File: src/rtl/dev_bus_arbiter_pkg.sv
// rtl/dev_bus_arbiter_pkg.sv - shared types and constants for the two-master device bus arbiter
package dev_bus_arbiter_pkg;

    typedef enum logic [1:0] {
        ST_IDLE   = 2'd0,
        ST_ACCESS = 2'd1,
        ST_RESP   = 2'd2
    } state_t;

    localparam int ADDR_W_DEF = 12;
    localparam int DATA_W_DEF = 16;

    localparam logic [11:0] LED_BASE = 12'hFF0;
    localparam logic [11:0] SW_BASE  = 12'hFE0;

endpackage

File: src/rtl/dev_bus_arbiter_if.sv
// rtl/dev_bus_arbiter_if.sv - one master's request/ack register-port bundle
interface dev_bus_arbiter_if
    import dev_bus_arbiter_pkg::*;
#(
    parameter int ADDR_W = ADDR_W_DEF,
    parameter int DATA_W = DATA_W_DEF
) ();
    logic              req;
    logic [ADDR_W-1:0] addr;
    logic [DATA_W-1:0] wdata;
    logic              wen;
    logic              ack;
    logic [DATA_W-1:0] rdata;

    modport master (output req, addr, wdata, wen, input  ack, rdata);
    modport slave  (input  req, addr, wdata, wen, output ack, rdata);
endinterface

File: src/rtl/dev_bus_arbiter_rr_arb2.sv
// rtl/dev_bus_arbiter_rr_arb2.sv - combinational 2-way round-robin picker
module rr_arb2 (
    input  logic [1:0] req,
    input  logic       last,
    output logic [1:0] gnt
);
    // On contention the master that did not win last time gets the grant.
    always_comb begin
        gnt = 2'b00;
        case (req)
            2'b01:   gnt = 2'b01;
            2'b10:   gnt = 2'b10;
            2'b11:   gnt = last ? 2'b01 : 2'b10;
            default: gnt = 2'b00;
        endcase
    end
endmodule

File: src/rtl/dev_bus_arbiter.sv
// rtl/dev_bus_arbiter.sv - round-robin arbiter sharing the device register port between two masters
module dev_bus_arbiter
    import dev_bus_arbiter_pkg::*;
#(
    parameter int ADDR_W = ADDR_W_DEF,
    parameter int DATA_W = DATA_W_DEF
) (
    input  logic                clk,
    input  logic                rst_n,
    dev_bus_arbiter_if.slave    m0,
    dev_bus_arbiter_if.slave    m1,
    output logic [ADDR_W-1:0]   dev_addr,
    output logic [DATA_W-1:0]   dev_wdata,
    output logic                dev_wen,
    input  logic [DATA_W-1:0]   dev_rdata,
    output logic                busy
);
    state_t     state;
    state_t     state_d;
    logic       last_gnt;
    logic       sel;
    logic [1:0] gnt;
    logic       win;
    logic       grant;

    rr_arb2 u_rr_arb2 (
        .req  ({m1.req, m0.req}),
        .last (last_gnt),
        .gnt  (gnt)
    );

    assign win  = gnt[1];
    assign busy = (state == ST_ACCESS) || (state == ST_RESP);

    always_comb begin
        state_d = state;
        grant   = 1'b0;
        case (state)
            ST_IDLE: begin
                if (|gnt) begin
                    grant   = 1'b1;
                    state_d = ST_ACCESS;
                end
            end
            ST_ACCESS: state_d = ST_RESP;
            ST_RESP:   state_d = ST_IDLE;
            default:   state_d = ST_IDLE;
        endcase
    end

    always_ff @(posedge clk or negedge rst_n) begin
        if (!rst_n) begin
            state <= ST_IDLE;
        end else begin
            state <= state_d;
        end
    end

    // dev_wen is loaded only on the grant edge, so it is high for the ACCESS cycle alone.
    always_ff @(posedge clk or negedge rst_n) begin
        if (!rst_n) begin
            last_gnt  <= 1'b1;
            sel       <= 1'b0;
            dev_addr  <= '0;
            dev_wdata <= '0;
            dev_wen   <= 1'b0;
            m0.ack    <= 1'b0;
            m1.ack    <= 1'b0;
            m0.rdata  <= '0;
            m1.rdata  <= '0;
        end else begin
            dev_wen <= grant ? (win ? m1.wen : m0.wen) : 1'b0;
            if (grant) begin
                sel       <= win;
                last_gnt  <= win;
                dev_addr  <= win ? m1.addr  : m0.addr;
                dev_wdata <= win ? m1.wdata : m0.wdata;
            end
            m0.ack <= (state == ST_ACCESS) && !sel;
            m1.ack <= (state == ST_ACCESS) &&  sel;
            if ((state == ST_ACCESS) && !sel) begin
                m0.rdata <= dev_rdata;
            end
            if ((state == ST_ACCESS) && sel) begin
                m1.rdata <= dev_rdata;
            end
        end
    end
endmodule

File: src/flat_wrapper.sv
// flat-port wrapper written by rule: the top's interface ports become plain ports
module dev_bus_arbiter_flat import dev_bus_arbiter_pkg::*;
#(
    parameter int ADDR_W = ADDR_W_DEF,
    parameter int DATA_W = DATA_W_DEF
)
  (clk, rst_n, dev_addr, dev_wdata, dev_wen, dev_rdata, busy, m0_req, m0_addr, m0_wdata, m0_wen, m0_ack, m0_rdata, m1_req, m1_addr, m1_wdata, m1_wen, m1_ack, m1_rdata);
  dev_bus_arbiter_if #(.ADDR_W(ADDR_W), .DATA_W(DATA_W)) m0_i ();
  dev_bus_arbiter_if #(.ADDR_W(ADDR_W), .DATA_W(DATA_W)) m1_i ();
  input  logic clk;
  input  logic rst_n;
  output logic [ADDR_W-1:0] dev_addr;
  output logic [DATA_W-1:0] dev_wdata;
  output logic dev_wen;
  input  logic [DATA_W-1:0] dev_rdata;
  output logic busy;
  input wire logic [$bits(m0_i.req)-1:0] m0_req;
  input wire logic [$bits(m0_i.addr)-1:0] m0_addr;
  input wire logic [$bits(m0_i.wdata)-1:0] m0_wdata;
  input wire logic [$bits(m0_i.wen)-1:0] m0_wen;
  output wire logic [$bits(m0_i.ack)-1:0] m0_ack;
  output wire logic [$bits(m0_i.rdata)-1:0] m0_rdata;
  input wire logic [$bits(m1_i.req)-1:0] m1_req;
  input wire logic [$bits(m1_i.addr)-1:0] m1_addr;
  input wire logic [$bits(m1_i.wdata)-1:0] m1_wdata;
  input wire logic [$bits(m1_i.wen)-1:0] m1_wen;
  output wire logic [$bits(m1_i.ack)-1:0] m1_ack;
  output wire logic [$bits(m1_i.rdata)-1:0] m1_rdata;
  assign m0_i.req = m0_req;
  assign m0_i.addr = m0_addr;
  assign m0_i.wdata = m0_wdata;
  assign m0_i.wen = m0_wen;
  assign m0_ack = m0_i.ack;
  assign m0_rdata = m0_i.rdata;
  assign m1_i.req = m1_req;
  assign m1_i.addr = m1_addr;
  assign m1_i.wdata = m1_wdata;
  assign m1_i.wen = m1_wen;
  assign m1_ack = m1_i.ack;
  assign m1_rdata = m1_i.rdata;
  dev_bus_arbiter #(.ADDR_W(ADDR_W), .DATA_W(DATA_W)) u_core (.clk(clk), .rst_n(rst_n), .m0(m0_i), .m1(m1_i), .dev_addr(dev_addr), .dev_wdata(dev_wdata), .dev_wen(dev_wen), .dev_rdata(dev_rdata), .busy(busy));
endmodule
File: config.mk
export PLATFORM = asap7
export DESIGN_NAME = dev_bus_arbiter_flat
export DESIGN_NICKNAME = d
export VERILOG_FILES = /design/src/rtl/dev_bus_arbiter_pkg.sv /design/src/rtl/dev_bus_arbiter_if.sv /design/src/rtl/dev_bus_arbiter_rr_arb2.sv /design/src/rtl/dev_bus_arbiter.sv /design/src/flat_wrapper.sv
export SDC_FILE = /design/constraint.sdc
export NUM_CORES = 1
export LEC_CHECK = 0
export BUFFER_PORTS_ARGS = -buffer_cell BUFx2_ASAP7_75t_R
export CAP_MARGIN = 20
export CORE_MARGIN = 2.5
export CORE_UTILIZATION = 48
export CORNER = TC
export DETAILED_ROUTE_END_ITERATION = 10
export PLACE_DENSITY = 0.79
export SLEW_MARGIN = 20
export SYNTH_ARGS = -nofsm -noshare
export SYNTH_HDL_FRONTEND = slang
export SYNTH_SLANG_ARGS = --single-unit
File: constraint.sdc
# times in ps, capacitances in fF
create_clock -name clk -period 250 [get_ports clk]
set_input_delay 50 -clock clk [delete_from_list [all_inputs] [get_ports clk]]
set_output_delay 50 -clock clk [all_outputs]
set_load 5 [all_outputs]
After elaboration in Yosys (flattened, before gate mapping):

Cells that the tools add are included.

* input bits: 78
* logic and storage cells: 32
* output and inout bits: 64
* flip-flop bits (word level): 67

* reduce and logical (&&, ||, !) cells: 6
* equality and inequality tests: 6
* mux-type cells: 10

Operators by type and width (number)
* $mux W16: 1
* $mux W12: 1
* $eq A2 B2 Y1 const B: 3
* $pmux W2 S3: 1
* $eq A2 B1 Y1 const B: 2
* $mux W1: 4
* $mux W2: 2
* $pmux W2 S2: 1
* $logic_and A1 B1 Y1: 2
* $logic_not A2 Y1: 1
* $ne A2 B1 Y1 const B: 1
* $reduce_or A2 Y1: 1
* $logic_not A1 Y1: 1
* $logic_or A1 B1 Y1: 1

Depth between registers and ports, before layout:

* depth after elaboration: 6
* depth in mapped cells: 6
* depth with buffers taken out: 4

Hierarchy:

Synthesis repeated with hierarchy kept, for this count alone.

* cell total of the unflattened synthesis: 355
* area total of the unflattened synthesis: 48.726 um2

By module, submodules not included
* dev_bus_arbiter: area an instance 48.449 um2, cells each 352, sequential area each 25.398 um2, instances 1
* rr_arb2: area an instance 0.277 um2, cells each 3, sequential area each 0.000 um2, instances 1

Worst setup path before layout:

No wires, ideal clock.

* kind: register to register
* from: register u_core.state[1]
* to: register u_core.dev_wdata[12]
* stages on the path, launching flop included: 7
* data required time: 231.1 ps
* setup slack: 34.5 ps
* library setup time: 18.9 ps
* arrival: 196.6 ps
* clock period less this slack: 215.5 ps
* path buffers: 2
* path through: DFFASRHQNx1 > AND2x4 > OAI21x1 > BUFx6f > BUFx12f > AO21x1 > OA22x2

* cells in the longest elaborated chain, start to end: 2

Ends and longest elaborated chain
* from (decl): RTL line dev_bus_arbiter.sv:18 `state_t state;`
* from (signal assigned): RTL line dev_bus_arbiter.sv:55 `state <= state_d;`
* $logic_not A2 Y1: RTL line dev_bus_arbiter.sv:38 `case (state)`
* $mux W1: RTL line dev_bus_arbiter.sv:38
* to (signal assigned): RTL line dev_bus_arbiter.sv:77 `dev_wdata <= win ? m1.wdata : m0.wdata;`
* to (decl): RTL line dev_bus_arbiter.sv:13 `output logic [DATA_W-1:0] dev_wdata,`

Every way passes these cells.
A chain may end at the register's enable or synchronous reset.

Worst setup path in the final report:

* from: register u_core.state[0]
* to: output busy

* cells in the longest elaborated chain, start to end: 2
* elaborated cells between the ends (all ways): 3
* those cells by class: 2 x eq/ne; 1 x reduce/logical

Ends and longest elaborated chain
* $eq A2 B1 Y1 or $eq A2 B2 Y1 (tied branches): RTL line dev_bus_arbiter.sv:33 `assign busy = (state == ST_ACCESS) || (state == ST_RESP);`
* $logic_or A1 B1 Y1 (*): RTL line dev_bus_arbiter.sv:33
* to (decl): RTL line flat_wrapper.sv:16 `output logic busy;`

Mark *: on every way between the ends. The rest lies on a longest branch, timed or not.

==> summary.txt <==
STA
  – Worst setup slack after layout: -1.54 ps
  – Max-slew violation count: 0
  – Transition time of the tightest slew-check pin: 125 ps
  – Ratio of final minimum period to clock period: 1.01
  – Min Clock Period, post-route: 252 ps
  – Worst Clk Skew: a little under 6 ps
  – Final-layout setup total negative slack: -1.54 ps
  – Unrepaired setup endpoints after global routing: yes
  – Final number of setup-violating endpoints: 1
  – Fin. Hold Viols: 0
  – Rel. slew slack: 0.609
  – Highest clock rate: a little under 4000 MHz

Job
  – Max-cap violations: 0

Yosys
  – Share of synthesized registers carrying an async set or reset: 1.00
  – Largest area contributor in the netlist: DFFASRHQNx1
  – Share of the synthesized area in compound gates (AO/OA/AOI/OAI): 0.217
  – Synth unique cells: 20
  – Fraction of synthesized cell area taken by the top area cell type: 0.546
  – Share of synthesized cell area in full adder, half adder and majority cells: 0
  – Area of the mapped netlist: between 40 and 50 um2
  – Yosys synthesis warning count: 1
  – Post-synthesis xor/xnor area fraction: 0.00345
  – Combinational family with the most area after synthesis: compound AO/OA/AOI/OAI gates
  – Synthesized area divided by synthesized cell count: between 0.1 and 0.15 um2
  – Synth Instances: between 300 and 400
  – Leading post-synthesis cells by cell area: DFFASRHQNx1, AO21x1, OA22x2
  – Part of the Yosys area used for sequential elements: 0.546
  – Most common flop cell mapped by yosys: DFFASRHQNx1
  – Fraction of the mapped netlist area in simple logic gates: 0.129
  – Post-synthesis register bit count: 67

GRT
  – First-pass GRT wire length: 1.95 mm
  – Final global-route overflow total: 0
  – Via count of the first global-routing pass: roughly 3600
  – Total Routing Usage GR: 0.0687
  – Largest net degree at the start of global routing: 34

Finish
  – Layout net count: 628
  – Syn-to-layout area delta: 38.1%
  – Final Cell Area: about 64 um2
  – # diodes: 0
  – Ratio of cells with drive above 1 in the final layout: 0.456
  – Final core occ: 0.695
  – Count of filler cells inserted in the layout: slightly below 500

Clock tree
  – Buffer cell driving the clock tree root: BUFx2
  – H-tree depth reported by CTS: 3
  – Skew-Pair Late Insertion Delay: 63 ps
  – TritonCTS Buffers: 9
  – Post-CTS clock slew at the launch and capture registers of the worst setup and hold paths: 40 ps
  – Clk buf depth: 2
  – Number of clock sinks seen by CTS: 67
  – CTS tree: built

Critical path
  – Worst Reg-to-Reg Cells: 6
  – Startpoint kind of the worst setup timing path: flop
  – Data required time at the worst endpoint: around 200 ps
  – Reg-to-reg slack, setup: 10 ps
  – Endpoint of the most critical register-to-register path: u_core.dev_wdata[12]
  – Category of the worst setup path capture point: primary output
  – Start-to-end type of the worst setup path: reg -> out
  – Arrival @ worst endpoint: 202 ps
  – Largest fanout on the critical path: 3
  – Critical R2R Launch: u_core.state[0]

Routing
  – Routed length on M2: 409 um
  – Post-DR wirelength/cell: 2.06 um
  – Routed length on M3: 533 um
  – Routed Wire Length: 1.29 mm
  – Routed vias/inst: ~6.1
  – Drt pass-1 iters: 3
  – Number of design-rule violations left by the first detailed-router iteration: roughly 110
  – Total via count after detailed routing: roughly 3800
  – Sum of M4 wire segment lengths after detailed routing: 211 um
  – Remaining DRCs: 0
  – ANT nets after route: 0

Pwr
  – Peak supply drop: around 8.9 mV
  – P per Cell Area: 29500 nW/um2
  – Leakage power: 0.0418 uW

Min path
  – Min-delay worst type: in -> async

Placed design
  – IO Port Bufs: 141
  – Routability-driven placement congestion ratio: 0.508
  – Half-perimeter wire length after placement: 1.02 mm
  – Post-Place Cell Area: 61.2 um2

Floorplanning
  – Initial core utilization: 0.503
  – Row Count: 35
  – Die outline width: about 15 um
  – Ports: 142
  – Overall die area: between 200 and 250 um2
  – Floorplan Core Area: 92.4 um2
  – Chip Height: 14.8 um

Status
  – Failing checks: setup timing
  – Run status: finished, violations left
[cells by family (layout without fill, tap and decap cells)]
logic type | Yosys count | count (layout)
other | 1 | 67
AO/OA/AOI/OAI | 95 | 95
flip-flops | 67 | 67
AND/OR/NAND/NOR | 67 | 67
buffers and inverters | 87 | 258
XOR/XNOR | 1 | 1
[cell usage in the layout (no fill, tap or decap)]
master       count
BUFx2          166
INVx1           68
DFFASRHQNx1     67
TIEHIx1         67
AO21x1          61
AND2x2          30
OA22x2          28
AND3x1          18
NOR2x1          16
BUFx3           13
BUFx6f           4
INVx3            3
OA21x2           2
OAI21x1          2
AND2x4           2
INVx5            2
XOR2x2           1
NAND2x1          1
AO32x1           1
AOI21x1          1
BUFx10           1
BUFx8            1
[sequential cells by signal, indices dropped and copies added, names as in the netlist, 2 cells and up]
signal and flops:
u_core.dev_addr 12, u_core.state 2, u_core.m1.rdata 16, u_core.dev_wdata 16
u_core.m0.rdata 16
[where the power goes]
| group | internal [uW] | switching [uW] |
|---|---|---|
| logic | 457 | 636 |
| registers | 538 | 65.3 |
| clock network | 76.0 | 122 |
[cells in the mapped netlist, types with 2 or more instances]
cell type and count:
INVx1 68, DFFASRHQNx1 67, AO21x1 61, AND2x2 30, OA22x2 28, AND3x1 18
NOR2x1 16, BUFx2 10, BUFx3 5, AND2x4 2, BUFx6f 2, OA21x2 2
OAI21x1 2
[per-stage QoR]
step | hold WS, ps | power, uW | instances | setup WS, ps
after global routing | 7.87 | 1970 | 625 | -11.0
after floorplan | 23.3 | 1440 | 384 | 34.5
after detailed placement | 69.9 | 1690 | 589 | 18.9
after CTS | 0.120 | 1900 | 615 | -12.4
final | 7.31 | 1890 | 625 | -1.54
after global placement | 69.7 | 1680 | 589 | 21.4
[routing by layer]
layer / up-vias / track usage / part of all wire
M7: - / 0 / 0
M6: 0 / 0 / 0
M5: 0 / 0.0491 / 0.10
M4: 89 / 0.0560 / 0.16
M3: 296 / 0.112 / 0.41
M2: 2005 / 0.128 / 0.32
M1: 1409 / - / -
[how the worst max path moves through the flow]
stage | start | to | slack [ps] | depth (start not counted)
after floorplan | u_core.state[1] | u_core.dev_wdata[12] | 34 | 6
after CTS | u_core.state[0] | busy | -12 | 2
after detailed placement | u_core.state[1] | u_core.dev_wdata[2] | 19 | 5
after global placement | m0_req | u_core.dev_wen | 21 | 5
after global routing | u_core.state[0] | busy | -11 | 2
final | u_core.state[0] | busy | -2 | 2
[final cells by class]
type | instances | area (um2) | area share
Clock buffer | 11 | 1.04 | 0.0161
Clock inverter | 5 | 0.423 | 0.00659
Inverter | 68 | 2.97 | 0.0463
Multi-Input combinational cell | 163 | 16.2 | 0.253
Sequential cell | 67 | 25.4 | 0.396
Tap cell | 70 | 2.04 | 0.0318
Tie cell | 67 | 2.93 | 0.0457
Timing Repair Buffer | 174 | 13.2 | 0.205
[repair_timing]
item,in CTS,in global routing
endpoints found under the hold margin,15,8
resized for setup,3,0
setup buffers,1,2
setup endpoints to repair,1,2
pin swaps,1,0
hold buffers,9,8
[worst max-delay path, cell delays in order, from the launching register on]
cell and delay [ps]:
DFFASRHQNx1 75, XOR2x2 42, BUFx6f 19
Power figures use the tool's default switching activity.
